This design was run with a modified .lib file in place of the original IHP SG13G2 PDK's. Gate delays, capacitances and power were changed (see the excerpt below), so these are not the results of the original IHP SG13G2. The PDK's .lef, .gds and wire RC files are unchanged.

<file path="src/rtl/svm_timing_scheduler.sv">
// rtl/svm_timing_scheduler.sv - SVM sampling tick, setpoint shadow register, clipping and atomic commit
module svm_timing_scheduler #(
    parameter int F_CLK       = 100000000,
    parameter int F_TAST      = 5000,
    parameter int TAST_PERIOD = F_CLK / F_TAST,
    parameter int W           = 15,
    parameter int T_ZERO_MIN  = 100
) (
    input  logic         CLK,
    input  logic         RST_N,
    input  logic         ENABLE,
    input  logic         SET_VALID,
    output logic         SET_READY,
    input  logic [W-1:0] SET_T1,
    input  logic [W-1:0] SET_T2,
    input  logic [2:0]   SET_SECTOR,
    output logic         TAST_STROBE,
    output logic [W-1:0] T_1,
    output logic [W-1:0] T_2,
    output logic [2:0]   SECTOR,
    output logic         ACTIVE,
    output logic         SAT,
    output logic         ERR_SECTOR
);

    localparam logic [W-1:0] LAST  = W'(TAST_PERIOD - 1);
    localparam logic [W-1:0] T_MAX = W'(TAST_PERIOD - T_ZERO_MIN);

    typedef enum logic [1:0] {
        S_IDLE  = 2'd0,
        S_ARMED = 2'd1,
        S_RUN   = 2'd2
    } state_t;

    state_t       state;
    state_t       state_nxt;
    logic [W-1:0] cnt;
    logic [W-1:0] cnt_nxt;
    logic         pending;
    logic [W-1:0] sh_t1;
    logic [W-1:0] sh_t2;
    logic [2:0]   sh_sector;

    logic         xfer;
    logic         legal;
    logic         boundary;
    logic         commit;
    logic [W:0]   sum;
    logic [W-1:0] clip_t1;
    logic [W-1:0] clip_t2;
    logic         clip_sat;

    // The shadow register is free whenever nothing is waiting for a boundary
    assign SET_READY = RST_N && !pending;
    assign xfer      = SET_VALID && SET_READY;
    assign legal     = (SET_SECTOR <= 3'd5);
    assign boundary  = ENABLE && (cnt == LAST);
    // Uses the pending flag from before this cycle, so a transfer landing in
    // the boundary cycle itself waits for the next boundary
    assign commit    = boundary && pending && ((state == S_ARMED) || (state == S_RUN));
    assign ACTIVE    = (state == S_RUN);

    // Next counter value; strobe is registered from it so it lines up with cnt
    always_comb begin
        cnt_nxt = '0;
        if (ENABLE) begin
            cnt_nxt = (cnt == LAST) ? '0 : cnt + 1'b1;
        end
    end

    // Sampling counter and boundary strobe
    always_ff @(posedge CLK) begin
        if (!RST_N) begin
            cnt         <= '0;
            TAST_STROBE <= 1'b0;
        end else begin
            cnt         <= cnt_nxt;
            TAST_STROBE <= (cnt_nxt == LAST);
        end
    end

    // Shadow register capture, pending flag and illegal-sector pulse
    always_ff @(posedge CLK) begin
        if (!RST_N) begin
            pending    <= 1'b0;
            sh_t1      <= '0;
            sh_t2      <= '0;
            sh_sector  <= '0;
            ERR_SECTOR <= 1'b0;
        end else begin
            ERR_SECTOR <= xfer && !legal;
            if (xfer && legal) begin
                pending   <= 1'b1;
                sh_t1     <= SET_T1;
                sh_t2     <= SET_T2;
                sh_sector <= SET_SECTOR;
            end else if (commit) begin
                pending <= 1'b0;
            end
        end
    end

    // Clip so at least T_ZERO_MIN clocks of zero vector remain; T1 wins
    always_comb begin
        sum      = {1'b0, sh_t1} + {1'b0, sh_t2};
        clip_t1  = sh_t1;
        clip_t2  = sh_t2;
        clip_sat = 1'b0;
        if (sh_t1 >= T_MAX) begin
            clip_t1  = T_MAX;
            clip_t2  = '0;
            clip_sat = 1'b1;
        end else if (sum > {1'b0, T_MAX}) begin
            clip_t2  = T_MAX - sh_t1;
            clip_sat = 1'b1;
        end
    end

    // FSM state register
    always_ff @(posedge CLK) begin
        if (!RST_N) begin
            state <= S_IDLE;
        end else begin
            state <= state_nxt;
        end
    end

    // FSM next state; dropping ENABLE returns to IDLE from anywhere
    always_comb begin
        state_nxt = state;
        case (state)
            S_IDLE:  if (ENABLE) state_nxt = S_ARMED;
            S_ARMED: if (commit) state_nxt = S_RUN;
            S_RUN:   state_nxt = S_RUN;
            default: state_nxt = S_IDLE;
        endcase
        if (!ENABLE) begin
            state_nxt = S_IDLE;
        end
    end

    // Committed outputs: load at commit, zero the times when disabled
    always_ff @(posedge CLK) begin
        if (!RST_N) begin
            T_1    <= '0;
            T_2    <= '0;
            SECTOR <= '0;
            SAT    <= 1'b0;
        end else if (!ENABLE) begin
            T_1 <= '0;
            T_2 <= '0;
            SAT <= 1'b0;
        end else if (commit) begin
            T_1    <= clip_t1;
            T_2    <= clip_t2;
            SECTOR <= sh_sector;
            SAT    <= clip_sat;
        end
    end

endmodule

</file>
<file path="config.mk">
export PLATFORM = ihp-sg13g2
export DESIGN_NAME = svm_timing_scheduler
export DESIGN_NICKNAME = d
export VERILOG_FILES = /design/src/rtl/svm_timing_scheduler.sv
export SDC_FILE = /design/constraint.sdc
export NUM_CORES = 1
export LEC_CHECK = 0
export ABC_AREA = 1
export BUFFER_PORTS_ARGS = -buffer_cell sg13g2_buf_2
export CORE_MARGIN = 20
export CORE_UTILIZATION = 50
export DETAILED_ROUTE_END_ITERATION = 10
export GPL_ROUTABILITY_DRIVEN = 0
export GPL_TIMING_DRIVEN = 0
export LIB_FILES = /design/modified/sg13g2_stdcell_typ_1p20V_25C.lib
export PLACE_DENSITY = 0.8
export SLEW_MARGIN = 20
export SYNTH_ARGS = -nofsm -noshare
export SYNTH_HDL_FRONTEND = slang
export SYNTH_SLANG_ARGS = --single-unit
</file>
<file path="constraint.sdc">
create_clock -name CLK -period 1.3 [get_ports CLK]
set_input_delay 0.26 -clock CLK [delete_from_list [all_inputs] [get_ports CLK]]
set_output_delay 0.26 -clock CLK [all_outputs]
set_load 0.03 [all_outputs]
</file>
<file path="ihp-sg13g2_excerpts/config.mk">
# Excerpt of ihp-sg13g2/config.mk
# A value set with ?= is a default, which the design's own settings replace.
export DONT_USE_CELLS += \
sg13g2_lgcp_1 \
sg13g2_sighold \
sg13g2_slgcp_1 \
sg13g2_dfrbp_2
export CORE_MARGIN ?= 17.5
export PLACE_DENSITY ?= 0.65
export MIN_ROUTING_LAYER    ?= Metal2
export MAX_ROUTING_LAYER    ?= Metal5
</file>
<file path="ihp-sg13g2_excerpts/tech.lef">
# Excerpt of ihp-sg13g2/lef/sg13g2_tech.lef
LAYER Metal2
  TYPE ROUTING ;
  DIRECTION VERTICAL ;
  PITCH 0.48 ;
  WIDTH 0.20 ;
END Metal2
LAYER Metal3
  TYPE ROUTING ;
  DIRECTION HORIZONTAL ;
  PITCH 0.42 ;
  WIDTH 0.20 ;
END Metal3
LAYER Metal4
  TYPE ROUTING ;
  DIRECTION VERTICAL ;
  PITCH 0.48 ;
  WIDTH 0.20 ;
END Metal4
LAYER Metal5
  TYPE ROUTING ;
  DIRECTION HORIZONTAL ;
  PITCH 0.42 ;
  WIDTH 0.20 ;
END Metal5
# Excerpt of ihp-sg13g2/lef/sg13g2_stdcell.lef
SITE CoreSite
  CLASS CORE ;
  SIZE 0.48 BY 3.78 ;
END CoreSite
</file>
<file path="ihp-sg13g2_excerpts/setRC.tcl">
# Excerpt of ihp-sg13g2/setRC.tcl
# Resistance in kohm and capacitance in pF, per um of wire. Final timing uses extracted values instead.
set_layer_rc -layer Metal2 -resistance 2.53519E-03 -capacitance 1.69121E-04
set_layer_rc -layer Metal3 -resistance 1.54329E-03 -capacitance 1.82832E-04
set_layer_rc -layer Metal4 -resistance 6.31424E-04 -capacitance 1.66454E-04
set_layer_rc -layer Metal5 -resistance 6.84051E-04 -capacitance 8.57431E-05
set_wire_rc -signal -resistance 2.07259E-03 -capacitance 1.73072E-04
set_wire_rc -clock -resistance 2.48603E-03 -capacitance 1.44812E-04
</file>
<file path="ihp-sg13g2_excerpts/modified/cells.lib">
/* Modified .lib (not the original IHP SG13G2 values) */
/* Excerpt of the modified library that the flow read. It holds, for a selection of cell families,
   the type with the most instances after synthesis of run 1. Some cells of the worst setup path
   after layout of run 1 are included. Delay tables are given for some arcs of that path, cut to the
   rows and columns near its slews and loads. Further tables are examples, with their first few
   index points only. Other cells, attributes and tables are omitted. */
/* /design/modified/sg13g2_stdcell_typ_1p20V_25C.lib (modified) */
library (sg13g2_stdcell_typ_1p20V_25C) {
  delay_model : table_lookup;
  capacitive_load_unit (1,pf);
  leakage_power_unit : "1pW";
  time_unit : "1ns";
  voltage_unit : "1V";
  input_threshold_pct_fall : 50;
  input_threshold_pct_rise : 50;
  nom_voltage : 1.2;
  output_threshold_pct_fall : 50;
  output_threshold_pct_rise : 50;
  slew_lower_threshold_pct_fall : 20;
  slew_lower_threshold_pct_rise : 20;
  slew_upper_threshold_pct_fall : 80;
  slew_upper_threshold_pct_rise : 80;
  power_lut_template (POWER_7x7ds1) {
    variable_1 : input_transition_time;
    variable_2 : total_output_net_capacitance;
  }
  lu_table_template (TIMING_DELAY_7x7ds1) {
    variable_1 : input_net_transition;
    variable_2 : total_output_net_capacitance;
  }
  power_lut_template (passive_POWER_7x1ds1) {
    variable_1 : input_transition_time;
  }
  cell (sg13g2_a21oi_1) {
    area : 9.072;
    cell_leakage_power : 73.2653;
    pin (Y) {
      direction : "output";
      function : "!((A1*A2)+B1)";
      max_capacitance : 0.3;
      timing () {
        related_pin : "A1";
        timing_sense : negative_unate;
        timing_type : combinational;
        cell_rise (TIMING_DELAY_7x7ds1) {
          index_1 ("0.0186, 0.0966");
          index_2 ("0.001, 0.0234, 0.039");
          values ( \
            "0.0286152, 0.109009, 0.163929", \
            "0.0443152, 0.128809, 0.183988" \
          );
        }
      }
    }
    pin (A1) {
      direction : "input";
      capacitance : 0.00304406;
      rise_capacitance : 0.00301578;
      fall_capacitance : 0.00307234;
    }
    pin (A2) {
      direction : "input";
      capacitance : 0.00307998;
      rise_capacitance : 0.00312678;
      fall_capacitance : 0.00303319;
    }
    pin (B1) {
      direction : "input";
      capacitance : 0.00290707;
      rise_capacitance : 0.00297829;
      fall_capacitance : 0.00283587;
    }
  }
  cell (sg13g2_and2_1) {
    area : 9.072;
    cell_leakage_power : 93.5748;
    pin (X) {
      direction : "output";
      function : "(A*B)";
      max_capacitance : 0.3;
      timing () {
        related_pin : "A";
        timing_sense : positive_unate;
        timing_type : combinational;
        cell_rise (TIMING_DELAY_7x7ds1) {
          index_1 ("0.0186, 0.0966");
          index_2 ("0.001, 0.0234");
          values ( \
            "0.0503861, 0.102662", \
            "0.0748503, 0.127866" \
          );
        }
      }
    }
    pin (A) {
      direction : "input";
      capacitance : 0.00279682;
      rise_capacitance : 0.00279881;
      fall_capacitance : 0.00279481;
    }
    pin (B) {
      direction : "input";
      capacitance : 0.00278973;
      rise_capacitance : 0.00284845;
      fall_capacitance : 0.00273101;
    }
  }
  cell (sg13g2_buf_1) {
    area : 7.2576;
    cell_leakage_power : 99.2853;
    pin (X) {
      direction : "output";
      function : "A";
      max_capacitance : 0.3;
      timing () {
        related_pin : "A";
        timing_sense : positive_unate;
        timing_type : combinational;
        cell_fall (TIMING_DELAY_7x7ds1) {
          index_1 ("0.0186, 0.0966, 0.174");
          index_2 ("0.001, 0.0234");
          values ( \
            "0.0395237, 0.0809182", \
            "0.064111, 0.106602", \
            "0.0790658, 0.122598" \
          );
        }
      }
    }
    pin (A) {
      direction : "input";
      capacitance : 0.00219549;
      rise_capacitance : 0.00222395;
      fall_capacitance : 0.00216703;
    }
  }
  cell (sg13g2_dfrbpq_1) {
    area : 48.9888;
    cell_leakage_power : 382.887;
    pin (Q) {
      direction : "output";
      function : "IQ";
      max_capacitance : 0.3;
    }
    pin (CLK) {
      direction : "input";
      capacitance : 0.00387755;
      rise_capacitance : 0.00415709;
      fall_capacitance : 0.00355142;
      internal_power () {
        rise_power (passive_POWER_7x1ds1) {
          index_1 ("0.0186, 0.0966");
          values ( \
            "0.0174539, 0.0168436" \
          );
        }
      }
    }
    pin (D) {
      direction : "input";
      capacitance : 0.00198747;
      rise_capacitance : 0.00197334;
      fall_capacitance : 0.00200161;
    }
    pin (RESET_B) {
      direction : "input";
      capacitance : 0.00712132;
      rise_capacitance : 0.00713523;
      fall_capacitance : 0.00710973;
    }
    ff (IQ,IQN) {
      clear : "RESET_B'";
      clocked_on : "CLK";
      next_state : "D";
    }
  }
  cell (sg13g2_dfrbpq_2) {
    area : 50.8032;
    pin (Q) {
      direction : "output";
      function : "IQ";
      max_capacitance : 0.6;
      timing () {
        related_pin : "CLK";
        timing_sense : non_unate;
        timing_type : rising_edge;
        cell_fall (TIMING_DELAY_7x7ds1) {
          index_1 ("0.0186, 0.0966");
          index_2 ("0.001, 0.0468");
          values ( \
            "0.0867339, 0.119168", \
            "0.106274, 0.13867" \
          );
        }
      }
    }
    pin (CLK) {
      direction : "input";
      capacitance : 0.00389068;
      rise_capacitance : 0.0041707;
      fall_capacitance : 0.00356399;
    }
    pin (D) {
      direction : "input";
      capacitance : 0.00199259;
      rise_capacitance : 0.00197866;
      fall_capacitance : 0.00200654;
    }
    pin (RESET_B) {
      direction : "input";
      capacitance : 0.00718301;
      rise_capacitance : 0.00719751;
      fall_capacitance : 0.00717093;
    }
    ff (IQ,IQN) {
      clear : "RESET_B'";
      clocked_on : "CLK";
      next_state : "D";
    }
  }
  cell (sg13g2_inv_1) {
    area : 5.4432;
    cell_leakage_power : 52.2927;
    pin (Y) {
      direction : "output";
      function : "!(A)";
      max_capacitance : 0.3;
      timing () {
        related_pin : "A";
        timing_sense : negative_unate;
        timing_type : combinational;
        cell_rise (TIMING_DELAY_7x7ds1) {
          index_1 ("0.0186, 0.0966, 0.174");
          index_2 ("0.001, 0.0234, 0.039");
          values ( \
            "0.0127501, 0.0526361, 0.0794449", \
            "0.0246967, 0.078975, 0.106852", \
            "0.0306648, 0.0998386, 0.130967" \
          );
        }
      }
    }
    pin (A) {
      direction : "input";
      capacitance : 0.00364166;
      rise_capacitance : 0.00370738;
      fall_capacitance : 0.00357595;
    }
  }
  cell (sg13g2_nand2_1) {
    area : 7.2576;
    cell_leakage_power : 61.7467;
    pin (Y) {
      direction : "output";
      function : "!(A*B)";
      max_capacitance : 0.3;
      timing () {
        related_pin : "A";
        timing_sense : negative_unate;
        timing_type : combinational;
        cell_fall (TIMING_DELAY_7x7ds1) {
          index_1 ("0.0186, 0.0966");
          index_2 ("0.001, 0.0234, 0.039, 0.0648");
          values ( \
            "0.020803, 0.085658, 0.129639, 0.20226", \
            "0.0365225, 0.114263, 0.158822, 0.231553" \
          );
        }
      }
    }
    pin (A) {
      direction : "input";
      capacitance : 0.00303023;
      rise_capacitance : 0.00307402;
      fall_capacitance : 0.00298643;
    }
    pin (B) {
      direction : "input";
      capacitance : 0.00312703;
      rise_capacitance : 0.00325083;
      fall_capacitance : 0.00300321;
    }
  }
  cell (sg13g2_nor2_1) {
    area : 7.2576;
    cell_leakage_power : 48.0956;
    pin (Y) {
      direction : "output";
      function : "!(A+B)";
      max_capacitance : 0.3;
      timing () {
        related_pin : "B";
        timing_sense : negative_unate;
        timing_type : combinational;
        cell_rise (TIMING_DELAY_7x7ds1) {
          index_1 ("0.0186, 0.0966");
          index_2 ("0.001, 0.0234, 0.039");
          values ( \
            "0.0180763, 0.0856208, 0.131568", \
            "0.0297423, 0.103626, 0.149624" \
          );
        }
      }
      internal_power () {
        related_pin : "B";
        rise_power (POWER_7x7ds1) {
          index_1 ("0.0186, 0.0966");
          index_2 ("0.001, 0.0234");
          values ( \
            "0.00414377, 0.00491882", \
            "0.00398902, 0.00444894" \
          );
        }
      }
    }
    pin (A) {
      direction : "input";
      capacitance : 0.00334475;
      rise_capacitance : 0.0033134;
      fall_capacitance : 0.0033761;
    }
    pin (B) {
      direction : "input";
      capacitance : 0.00321097;
      rise_capacitance : 0.00329205;
      fall_capacitance : 0.00312987;
    }
  }
  cell (sg13g2_nor2_2) {
    area : 10.8864;
    pin (Y) {
      direction : "output";
      function : "!(A+B)";
      max_capacitance : 0.3;
      timing () {
        related_pin : "A";
        timing_sense : negative_unate;
        timing_type : combinational;
        cell_rise (TIMING_DELAY_7x7ds1) {
          index_1 ("0.0186, 0.0966");
          index_2 ("0.001, 0.0234, 0.039");
          values ( \
            "0.0200912, 0.0541635, 0.0772956", \
            "0.0319913, 0.069818, 0.093356" \
          );
        }
      }
    }
    pin (A) {
      direction : "input";
      capacitance : 0.00638365;
      rise_capacitance : 0.00633336;
      fall_capacitance : 0.00643394;
    }
    pin (B) {
      direction : "input";
      capacitance : 0.00616475;
      rise_capacitance : 0.00632623;
      fall_capacitance : 0.00600326;
    }
  }
  cell (sg13g2_nor2b_1) {
    area : 9.072;
    pin (Y) {
      direction : "output";
      function : "!(A+!B_N)";
      max_capacitance : 0.3;
      timing () {
        related_pin : "A";
        timing_sense : negative_unate;
        timing_type : combinational;
        cell_fall (TIMING_DELAY_7x7ds1) {
          index_1 ("0.0966, 0.174");
          index_2 ("0.001, 0.0234, 0.039");
          values ( \
            "0.0219704, 0.0610919, 0.0802143", \
            "0.0277855, 0.0786165, 0.101068" \
          );
        }
      }
    }
    pin (A) {
      direction : "input";
      capacitance : 0.00321583;
      rise_capacitance : 0.00329712;
      fall_capacitance : 0.00313454;
    }
    pin (B_N) {
      direction : "input";
      capacitance : 0.00249252;
      rise_capacitance : 0.00252574;
      fall_capacitance : 0.00245931;
    }
  }
  cell (sg13g2_o21ai_1) {
    area : 9.072;
    cell_leakage_power : 116.509;
    pin (Y) {
      direction : "output";
      function : "!((A1+A2)*B1)";
      max_capacitance : 0.3;
      timing () {
        related_pin : "A1";
        timing_sense : negative_unate;
        timing_type : combinational;
        cell_rise (TIMING_DELAY_7x7ds1) {
          index_1 ("0.0186, 0.0966");
          index_2 ("0.001, 0.0234");
          values ( \
            "0.0340892, 0.11405", \
            "0.0486276, 0.130576" \
          );
        }
      }
      internal_power () {
        related_pin : "B1";
        rise_power (POWER_7x7ds1) {
          index_1 ("0.0186, 0.0966, 0.174");
          index_2 ("0.001, 0.0234, 0.039");
          values ( \
            "0.00258921, 0.00337439, 0.00336273", \
            "0.00235473, 0.00301353, 0.00307311", \
            "0.00258143, 0.00279237, 0.00300084" \
          );
        }
      }
    }
    pin (A1) {
      direction : "input";
      capacitance : 0.00350641;
      rise_capacitance : 0.00360275;
      fall_capacitance : 0.00341008;
    }
    pin (A2) {
      direction : "input";
      capacitance : 0.00347422;
      rise_capacitance : 0.00366864;
      fall_capacitance : 0.00327981;
    }
    pin (B1) {
      direction : "input";
      capacitance : 0.00333802;
      rise_capacitance : 0.0034316;
      fall_capacitance : 0.00324443;
    }
  }
  cell (sg13g2_tiehi) {
    area : 7.2576;
    cell_leakage_power : 38.3236;
    pin (L_HI) {
      direction : "output";
      function : "1";
    }
  }
  cell (sg13g2_xnor2_1) {
    area : 14.5152;
    cell_leakage_power : 148.023;
    pin (Y) {
      direction : "output";
      function : "!(A^B)";
      max_capacitance : 0.3;
      timing () {
        related_pin : "A";
        timing_sense : non_unate;
        timing_type : combinational;
        cell_rise (TIMING_DELAY_7x7ds1) {
          index_1 ("0.0186, 0.0966, 0.174");
          index_2 ("0.001, 0.0234, 0.039");
          values ( \
            "0.0462367, 0.158453, 0.234895", \
            "0.0696471, 0.185796, 0.262547", \
            "0.0841901, 0.209412, 0.286827" \
          );
        }
      }
    }
    pin (A) {
      direction : "input";
      capacitance : 0.00550935;
      rise_capacitance : 0.00554188;
      fall_capacitance : 0.00547683;
    }
    pin (B) {
      direction : "input";
      capacitance : 0.00498654;
      rise_capacitance : 0.00500742;
      fall_capacitance : 0.00496567;
    }
  }
}
</file>
Results with the modified .lib:
# Cells and area after synthesis of run 1, for the excerpt's cell types
[synth_cell_usage]
columns = ["cell_type", "count", "area_um2"]
rows = [
  ["nor2_1", 100, 725.8],
  ["dfrbpq_1", 87, 4262.0],
  ["inv_1", 63, 342.9],
  ["o21ai_1", 61, 553.4],
  ["a21oi_1", 51, 462.7],
  ["nand2_1", 44, 319.3],
  ["nor2b_1", 36, 326.6],
  ["nor2_2", 24, 261.3],
  ["buf_1", 21, 152.4],
  ["xnor2_1", 15, 217.7],
  ["and2_1", 3, 27.2],
  ["tiehi", 1, 7.3],
  ["types not in the excerpt (16)", 119, 1338.8],
  ["total", 625, 8997.4],
]

# Cell delays on the worst setup path of the routed design of run 1
# With extracted wires. A load is pins plus wire; the timer also models wire resistance, so a delay can differ from the table's value at that load.
[layout_launch]
path_kind = "register to register"
launch_clock_arrival_ns = 0.2387
[layout_arcs]
columns = ["cell_type", "pins", "edges", "wire_delay_in_ns", "input_slew_ns", "fanout", "load_cap_pF", "arc_delay_ns", "t_out_ns"]
rows = [
  ["dfrbpq_2", "CLK -> Q", "rise -> fall", 0.0000, 0.0280, 4, 0.0218, 0.1037, 0.3424],
  ["buf_1", "A -> X", "fall -> fall", 0.0001, 0.0239, 1, 0.0078, 0.0538, 0.3963],
  ["nor2_2", "A -> Y", "fall -> rise", 0.0001, 0.0250, 5, 0.0341, 0.0710, 0.4674],
  ["nor3_1", "C -> Y", "rise -> fall", 0.0005, 0.0786, 3, 0.0146, 0.0420, 0.5099],
  ["nand2_1", "A -> Y", "fall -> rise", 0.0001, 0.0317, 2, 0.0102, 0.0372, 0.5472],
  ["nor2_1", "B -> Y", "rise -> fall", 0.0001, 0.0372, 2, 0.0114, 0.0274, 0.5746],
  ["nor2_1", "B -> Y", "fall -> rise", 0.0001, 0.0283, 3, 0.0146, 0.0611, 0.6358],
  ["nor3_1", "C -> Y", "rise -> fall", 0.0001, 0.0694, 3, 0.0177, 0.0442, 0.6801],
  ["nor2_1", "B -> Y", "fall -> rise", 0.0002, 0.0387, 2, 0.0122, 0.0557, 0.7361],
  ["nor2_1", "B -> Y", "rise -> fall", 0.0001, 0.0596, 2, 0.0145, 0.0366, 0.7728],
  ["nand2_1", "A -> Y", "fall -> rise", 0.0002, 0.0329, 2, 0.0109, 0.0391, 0.8121],
  ["nand2_1", "A -> Y", "rise -> fall", 0.0001, 0.0515, 2, 0.0109, 0.0585, 0.8707],
  ["nor2_1", "B -> Y", "fall -> rise", 0.0001, 0.0524, 2, 0.0104, 0.0526, 0.9234],
  ["nor2_1", "B -> Y", "rise -> fall", 0.0001, 0.0533, 1, 0.0046, 0.0211, 0.9446],
  ["nor2_1", "B -> Y", "fall -> rise", 0.0000, 0.0161, 2, 0.0197, 0.0738, 1.0184],
  ["nand2_1", "A -> Y", "rise -> fall", 0.0001, 0.0891, 7, 0.0596, 0.2130, 1.2316],
  ["nor3_1", "A -> Y", "fall -> rise", 0.0004, 0.2343, 1, 0.0128, 0.1215, 1.3535],
  ["nor2b_1", "A -> Y", "rise -> fall", 0.0002, 0.1026, 1, 0.0037, 0.0273, 1.3811],
  ["nor2_1", "B -> Y", "fall -> rise", 0.0000, 0.0176, 1, 0.0025, 0.0223, 1.4034],
]
[layout_capture]
arrival_time_ns = 1.4034
required_ns = 1.4784
setup_slack_ns = 0.0750

Results with the modified .lib:
==> metrics.cfg, run 1 <==
[timing]
drv_fanout=1
hold_viol=0
tightest_slew_ns=0.234
slew_viol_final=0
slew_headroom_pct=90.7
setup_violations=0
max_freq_mhz=816
period_share_pct=94.2
fin_crit_ns=1.22
hold-worst-slack_ns=0.126
skew_ns=0.00495

[route]
routed_wl_um=20300
ant_nets=0
drc=0
avgViaCountPerCell=5.70
vias=4773
wire_per_inst_um=24.2
drtIter0Drc=302
drt_first_pass_iters=4

[placed_design]
hpwlAfterDp_um=16300
io_buffers=73

[cells_and_area]
drive_gt1_share_pct=22.8
n_antenna_cell=0
layout_commonest_cell=nor2_1
area_growth_pct=24.0
nets=868
most-common-layout-cells=nor2_1 (99), tiehi (87), dfrbpq_1 (84), buf_2 (78), inv_1 (63)

[global_routing]
antenna_found_initial=0
gr-total-overflow=0
grt_pass1_vias=4695
grt_pass1_wl_um=31300
grt_max_degree=17
grtUsageTotal_pct=9.01

[pwr]
p_leak_nw=300
powerDensity_nw_per_um2=803
total_power_mw=8.96
vdd_drop_max_mv=12.2
p_comb_share_pct=9.5
p_int_mw=7.64
clkPwrFrac_pct=24.0
switchingPower_mw=1.32
p_seq_share_pct=66.5
p_sw_share_pct=14.8

[setup_path]
arrival_ns=1.40
cp-start-kind=flop
crit_path_max_fanout=7
critPathKind=flop to flop
worstSetupEndpointType=flop
required_ns=1.48
worst-r2r-setup-slack_ns=0.08

[floorplanning]
nWellTaps=0
die_area_um2=30300
core_um2=17200
start_util_pct=52.3
die_w_um=174
num_io_pins=75
rows=34
die_h_um=174

[clocking]
h-tree-depth=4
clkTransAtPathRegs_ns=0.03
root_buffer=buf_4
numCtsBuffers=17
clock_latency_ns=0.24
cts_sinks=87
clockBufferDepth=2
cts_tree=built
postCtsHoldBufs=0

[run_status]
violations=fanout limit
status=finished, violations left

[yosys]
syn_avg_cell_area_um2=14.4
ys_ff_latch=87
synthCells=625
netlist_area_um2=9000
yosys_most_used_dff=dfrbpq_1
yosysWarnings=1
ys_seq_area_share_pct=47.4
synth.distinct_cells=28

[worst_hold_path]
hold_path_class=input pin to flop

[run]
cap_violations=0

registers in the layout (all words and copies together) (netlist names):
signal,count
ERR_SECTOR,1
T_2,15
TAST_STROBE,1
sh_t1,15
sh_t2,15
T_1,15
SECTOR,3
pending,1
SAT,1
sh_sector,3
state,2
cnt,15
cell type report:
class                   count  area [um^2]
plain buffers              26          232
clock buffers              26          523
fillers                   906         6050
inverters                  68          386
multi-input cells         443         4180
flip-flops and latches     87         4270
tie cells                  87          631
repair buffers            101          942
worst paths after layout:
check | start | end | cells past startpoint
hold / removal | SET_VALID | ERR_SECTOR | 3
setup / recovery | sh_t1[0] | T_2[1] | 18
setup reg to reg | sh_t1[0] | T_2[1] | 18
hold reg to reg | state[1] | state[0] | 1
cell families after synthesis:
group	count (synthesis)	synth area share [%]
AO/OA/AOI/OAI	127	13.5
flip-flops	87	47.4
buffers and inverters	94	6.88
XOR/XNOR	15	2.42
other	1	0.0807
AND/OR/NAND/NOR	301	29.8
cell usage after synthesis, types with 8 or more instances:
cell type / instances / area (um^2)
nor2_2: 24 / 261
nand2_1: 44 / 319
nor2b_1: 36 / 327
nand3_1: 8 / 72.6
nor2_1: 100 / 726
nor3_1: 44 / 399
nor3_2: 13 / 212
nor2b_2: 15 / 191
buf_1: 21 / 152
a21oi_1: 51 / 463
o21ai_1: 61 / 553
dfrbpq_1: 87 / 4260
inv_1: 63 / 343
xnor2_1: 15 / 218
per-layer routing:
layer	up-vias	wire length [um]	GRT usage [%]
Metal5	-	3	0
Metal3	161	8620	13.3
Metal4	2	1070	0.118
Metal2	2165	10600	23.9
Metal1	2445	-	-
metrics by stage:
step	std cells	utilization, %	setup TNS [ns]	instance area [um^2]	setup WS, ns
global placement	784	59.8	0	10300	0.176
detailed placement	806	60.7	-1.49	10400	-0.165
floorplan	711	-	0	9620	0.310
global route	838	64.8	-0.171	11200	-0.0212
finish	838	64.8	0	11200	0.0750
CTS	833	64.0	0	11000	0.0134
worst max-delay path, stage by stage (launching register included):
cell and delay, ns:
dfrbpq_2 0.10, buf_1 0.05, nor2_2 0.07, nor3_1 0.04, nand2_1 0.04, nor2_1 0.03, nor2_1 0.06, nor3_1 0.04
nor2_1 0.06, nor2_1 0.04, nand2_1 0.04, nand2_1 0.06, nor2_1 0.05, nor2_1 0.02, nor2_1 0.07, nand2_1 0.21
nor3_1 0.12, nor2b_1 0.03, nor2_1 0.02
power by group through the flow:
| stage | Clock [mW] | Combinational (mW) | Sequential [mW] |
|---|---|---|---|
| after CTS | 2.18 | 0.787 | 5.95 |
| final | 2.15 | 0.853 | 5.95 |
| after detailed placement | 0 | 0.771 | 6.00 |
| after global placement | 0 | 0.726 | 5.99 |
| after global routing | 2.28 | 0.915 | 5.96 |
| after floorplan | 0 | 0.595 | 5.98 |
what timing repair did:
item                                    4_1_cts  5_1_grt
setup buffers                                 1        5
gates resized for setup                       9       18
endpoints found under the setup margin       12       15
pin swaps                                     1       12
(Power assumes the default switching activity.)
==> run 2: changes to the inputs <==
Settings changed: CORE_UTILIZATION 50 to 58, PLACE_DENSITY 0.8 to 0.9.
Results with the modified .lib:
==> run 2 against run 1 <==
The flow still finishes with violations (fanout limit). Critical path type unchanged. Non-clock buffer count fell by 5. Combinational power shrank 1%. Clock-buffer cell count stayed put. Flip-flop and latch count is the same. Sequential power hardly changed. Core utilization is 8.9 points higher. Critical endpoint is now T_2[11]. Clock skew is 0.00096 ns higher. Largest power group unchanged. Highest routed layer unchanged. Global-route usage grew 1.5 points. Register-to-register slack is essentially flat. Design area shrank 0.65%.
==> metrics.cfg, run 2 (synthesized netlist as in run 1, its figures left out) <==
[global_routing]
gr-total-overflow=0  ; unchanged
grt_pass1_vias=4762  ; +1.4%
grt_max_degree=17  ; unchanged
antenna_found_initial=0  ; unchanged
grtUsageTotal_pct=10.5  ; +1.5 points
grt_pass1_wl_um=31700  ; +1.2%

[placed_design]
place_area_um2=10400  ; unchanged
place_ws_ns=-0.156  ; +0.00963 ns
hpwlAfterDp_um=16500  ; +1.5%
io_buffers=73  ; unchanged

[cells_and_area]
layout_commonest_cell=nor2_1
drive_gt1_share_pct=22.3  ; -0.46 points
n_antenna_cell=0  ; unchanged
postLayoutCellArea_um2=11100  ; -0.65%
area_growth_pct=23.2
most-common-layout-cells=nor2_1 (100), tiehi (87), dfrbpq_1 (85), buf_2 (77), inv_1 (63)
fill_cells=672  ; -26%
nets=863  ; -0.58%

[setup_path]
cp-start-kind=flop
worstSetupEndpointType=flop
reg2reg_depth=27  ; +9
arrival_ns=1.41  ; about the same
critPathKind=flop to flop
required_ns=1.48  ; about the same
crit_path_max_fanout=8  ; +1

[clocking]
clock_latency_ns=0.24  ; about the same
numCtsBuffers=17  ; unchanged
clkTransAtPathRegs_ns=0.03  ; about the same
h-tree-depth=4  ; unchanged
root_buffer=buf_4
cts_tree=built
cts_sinks=87  ; unchanged
clockBufferDepth=2  ; unchanged

[timing]
setup_violations=0  ; unchanged
skew_ns=0.00591  ; +0.000958 ns
fin_crit_ns=1.24  ; +0.0113 ns
hold-worst-slack_ns=0.133  ; +0.00724 ns
rsz0062_at_grt=no
slew_viol_final=0  ; unchanged
period_share_pct=95.1  ; +0.87 points
tightest_slew_ns=0.230  ; -0.00392 ns
setup_ws_ns=0.0637  ; -0.0113 ns
max_freq_mhz=809  ; -0.91%
slew_headroom_pct=90.8  ; +0.16 points
drv_fanout=1  ; unchanged
hold_viol=0  ; unchanged
fin_tns_setup_ns=0  ; unchanged

[floorplanning]
core_um2=15000  ; -13%
rows=32  ; -5.9%
die_w_um=165  ; -5.5%
num_io_pins=75  ; unchanged
nWellTaps=0  ; unchanged
start_util_pct=59.8  ; +7.6 points
die_area_um2=27100  ; -11%
die_h_um=165  ; -5.5%

[route]
drt_first_pass_iters=4  ; unchanged
drtIter0Drc=400  ; +32%
ant_nets=0  ; unchanged
wire_per_inst_um=25.1  ; +3.3%
routed_wl_um=20900  ; +2.7%
drc=0  ; unchanged
vias=5002  ; +4.8%
avgViaCountPerCell=6.00  ; +5.4%

[pwr]
p_sw_share_pct=15.0  ; +0.24 points
switchingPower_mw=1.34  ; +1.7%
p_seq_share_pct=66.4  ; about the same
vdd_drop_max_mv=10.5  ; -14%
clkPwrFrac_pct=24.2  ; +0.2 points
p_comb_share_pct=9.4  ; about the same
powerDensity_nw_per_um2=808  ; +0.70%
p_leak_nw=220  ; -27%
p_int_mw=7.62  ; -0.24%
total_power_mw=8.96  ; about the same

[worst_hold_path]
holdPathStages=3  ; unchanged
hold_path_class=input pin to flop

[run_status]
status=finished, violations left
violations=fanout limit

[run]
cap_violations=0  ; unchanged

## run 2: cell count changes in the layout (fill, tap and decap cells not counted), sizes merged
cell,previous run,this run
buf,153,148
## run 2: worst paths after layout
kind                            startpoint    endpoint  slack, ns
worst max-delay path              sh_t1[0]     T_2[11]       0.06
worst min-delay path             SET_VALID  ERR_SECTOR       0.13
worst max register to register    sh_t1[0]     T_2[11]       0.06
worst min register to register    state[1]    state[0]       0.14
## run 2: power groups by stage
stage | Sequential, mW | Clock, mW | Combinational, mW
final | 5.95 | 2.17 | 0.844
after floorplan | 5.98 | 0 | 0.595
after detailed placement | 6.00 | 0 | 0.776
after CTS | 5.95 | 2.18 | 0.794
after global routing | 5.96 | 2.28 | 0.898
after global placement | 5.99 | 0 | 0.721
## run 2: timing repair
item	4_1_cts	5_1_grt
hold endpoints to repair	0	0
endpoints found under the setup margin	12	18
setup buffers	1	0
pin swaps	1	1
hold buffers	0	0
resized for setup	6	15
## run 2: per-layer routing
metal   routed length, um  part of all wire, %  track usage, %  vias up
Metal3               8550                   41            15.2      268
Metal2              10800                   52            27.5     2300
Metal4               1510                  7.3           0.816        7
Metal1                  -                    -               -     2427
Metal5                 43                 0.21               0        -
## run 2: cell type report
cell class | count | area [um^2] | share of cell area (%)
flip-flops and latches | 87 | 4270 | 38.5
plain buffers | 26 | 232 | 2.09
multi-input cells | 443 | 4170 | 37.6
tie cells | 87 | 631 | 5.69
clock buffers | 26 | 523 | 4.71
repair buffers | 96 | 882 | 7.95
inverters | 68 | 386 | 3.49
## run 2: worst max-delay path, cell delays in order, from the launching register on
cell and delay, ns:
dfrbpq_1 0.12, nand2_2 0.04, o21ai_1 0.08, nor2b_2 0.03, nor2b_2 0.04, nor2b_1 0.02
nor2b_2 0.04, nor2b_2 0.02, nor3_2 0.05, nor2b_2 0.02, nor3_2 0.06, nor2b_2 0.02
nor3_2 0.05, nor2b_2 0.02, nor3_2 0.06, nor2b_2 0.02, nor2b_1 0.03, nor2b_1 0.02
nor2_2 0.03, nor2_2 0.03, buf_8 0.06, nor2_2 0.05, buf_8 0.06, buf_8 0.06
nor2_2 0.02, nor3_1 0.06, nor2b_1 0.02, nor2_1 0.03
## run 2: stage by stage
step / instances / utilization, %
finish: 833 / 73.7
global route: 833 / 73.7
CTS: 833 / 73.1
detailed placement: 806 / 69.4
global placement: 784 / 68.4
floorplan: 711 / -
==> run 3: changes to the inputs <==
Settings changed: GPL_TIMING_DRIVEN 0 to unset.
Results with the modified .lib:
==> run 3 against run 2 <==
Sequential power about the same. Final cell count fell by 1.7%. Core utilization is 1.5 points lower. Wire length down 10%. Global-route usage down 0.92 points. Clock-buffer cell count is the same. Highest routed layer unchanged. Largest cell class unchanged. Fmax is 2.7% higher. The run still ends with fanout limit unresolved. First-iteration DRC count shrank 41%. Design area down 2.0%. Non-clock buffer count fell by 14.
==> metrics.cfg, run 3 (synthesized netlist as in run 1, its figures left out) <==
[route]
vias=4663  ; -6.8%
avgViaCountPerCell=5.69  ; -5.2%
wire_per_inst_um=22.8  ; -8.9%
drc=0  ; unchanged
routed_wl_um=18700  ; -10%
drt_first_pass_iters=4  ; unchanged
drtIter0Drc=235  ; -41%
ant_nets=0  ; unchanged

[setup_path]
worstSetupEndpointType=flop
r2r_end=T_2[4]
arrival_ns=1.38  ; -0.03 ns
worst-r2r-setup-slack_ns=0.1  ; +0.03 ns
rr_startpoint=sh_t2[0]
cp_common_cell=nor2_2
slowest_delay_ns=0.12  ; about the same
path_cells=nand2_2 -> o21ai_1 -> nor2b_2 -> nor2b_2 -> nor3_1 -> nor3_2 -> nor2_2 -> nor3_2 -> nor2b_1 -> nor3_2 -> nor2b_2 -> nor2_2 -> nor2b_2 -> nor3_1 -> nor2_1 -> nor3_2 -> nor2_2 -> nor2_2 -> buf_4 -> nand2_1 -> a21oi_2 -> nor2_2
crit_path_max_fanout=8  ; unchanged
critPathKind=flop to flop
cp-start-kind=flop
required_ns=1.48  ; about the same
reg2reg_depth=22  ; -19%
cp_top_family=simple AND/OR/NAND/NOR gates
crit_buf_inv=1  ; -2
slowest_stage=dfrbpq_1

[global_routing]
grt_pass1_vias=4599  ; -3.4%
antenna_found_initial=0  ; unchanged
gr-total-overflow=0  ; unchanged
grtUsageTotal_pct=9.56  ; -0.92 points
grt_pass1_wl_um=29500  ; -7.0%
grt_max_degree=17  ; unchanged

[cells_and_area]
drive_gt1_share_pct=21.0  ; -1.3 points
area_growth_pct=20.7
nets=849  ; -1.6%
most-common-layout-cells=nor2_1 (100), dfrbpq_1 (87), tiehi (87), buf_2 (76), inv_1 (63)
n_antenna_cell=0  ; unchanged
finish.utilization_pct=72.2  ; -1.5 points
layout_commonest_cell=nor2_1

[placed_design]
io_buffers=74  ; +1.4%
hpwlAfterDp_um=14900  ; -10%

[floorplanning]
core_um2=15000  ; unchanged
die_w_um=165  ; unchanged
start_util_pct=59.8  ; unchanged
rows=32  ; unchanged
num_io_pins=75  ; unchanged
nWellTaps=0  ; unchanged
die_h_um=165  ; unchanged
die_area_um2=27100  ; unchanged

[timing]
skew_ns=0.00543  ; -0.000478 ns
period_share_pct=92.6  ; -2.5 points
fin_crit_ns=1.20  ; -0.0329 ns
drv_fanout=1  ; unchanged
max_freq_mhz=831  ; +2.7%
setup_violations=0  ; unchanged
slew_viol_final=0  ; unchanged
hold_viol=0  ; unchanged
tightest_slew_ns=0.168  ; -0.0626 ns
slew_headroom_pct=93.3  ; +2.5 points
rsz0062_at_grt=no
fin_tns_setup_ns=0  ; unchanged

[clocking]
h-tree-depth=4  ; unchanged
root_buffer=buf_4
clockBufferDepth=2  ; unchanged
numCtsBuffers=17  ; unchanged
clock_latency_ns=0.24  ; about the same
postCtsHoldBufs=0  ; unchanged
clkTransAtPathRegs_ns=0.03  ; about the same
cts_tree=built
cts_sinks=87  ; unchanged

[pwr]
p_leak_nw=226  ; +3.1%
powerDensity_nw_per_um2=814  ; +0.66%
vdd_drop_max_mv=15.1  ; +44%

[run_status]
violations=fanout limit
status=finished, violations left

[worst_hold_path]
hold_path_class=input pin to flop
holdCritStartpoint=SET_VALID
whs_endpoint=ERR_SECTOR
holdPathStages=3  ; unchanged

[run]
cap_violations=0  ; unchanged

## run 3: cell count changes in the layout (fill, tap and decap cells not counted)
cell,change
nor3_2,-7
nor3_1,+7
dfrbpq_2,-2
dfrbpq_1,+2
buf_1,-9
buf_8,-4
buf_2,-1
## run 3: routing by layer
metal	wire length [um]	up-vias	global-route usage, %
Metal1	-	2398	-
Metal2	10000	2083	25.2
Metal3	7610	180	14.0
Metal4	1050	2	0.408
Metal5	14	-	0
## run 3: layout make-up
cell class / count / area [um^2]
Clock buffer: 26 / 523
Fill cell: 685 / 4170
Multi-Input combinational cell: 443 / 4120
Sequential cell: 87 / 4260
Timing Repair Buffer: 108 / 945
Tie cell: 87 / 631
Inverter: 68 / 386
## run 3: worst max path at each step
stage,from,slack [ns],cells after the start,endpoint
final,sh_t2[0],0.1,22,T_2[4]
after global routing,sh_t2[0],0.006,23,T_2[1]
after CTS,sh_t2[0],0.03,22,T_2[4]
after detailed placement,sh_t1[1],0.06,22,T_2[4]
after global placement,sh_t2[0],0.16,25,T_2[9]
after floorplan,RST_N,0.31,11,sh_sector[0]
## run 3: where the power goes
group / switching (mW) / internal (mW)
Combinational: 0.395 / 0.357
Clock: 0.797 / 1.32
Sequential: 0.0664 / 5.90
## run 3: tightest hold or removal path: cells and delay by family
family        cells  cell delay (ns)
buf+inv           1             0.05
simple gates      2             0.05
## run 3: metrics by stage
| stage | worst slack [ns] | instances | total power, mW | hold WS (ns) | instance area (um^2) |
|---|---|---|---|---|---|
| floorplan | 0.310 | 711 | 6.58 | 0.124 | 9620 |
| global placement | 0.163 | 791 | 6.70 | 0.127 | 10300 |
| detailed placement | 0.0563 | 791 | 6.73 | 0.129 | 10300 |
| CTS | 0.0264 | 817 | 8.84 | 0.117 | 10800 |
| global route | 0.00582 | 819 | 9.03 | 0.111 | 10900 |
| finish | 0.0967 | 819 | 8.84 | 0.134 | 10900 |
## run 3: timing repair
action                                  4_1_cts  5_1_grt
setup buffers                                 0        2
resized for setup                             0        5
endpoints found under the setup margin        0       10
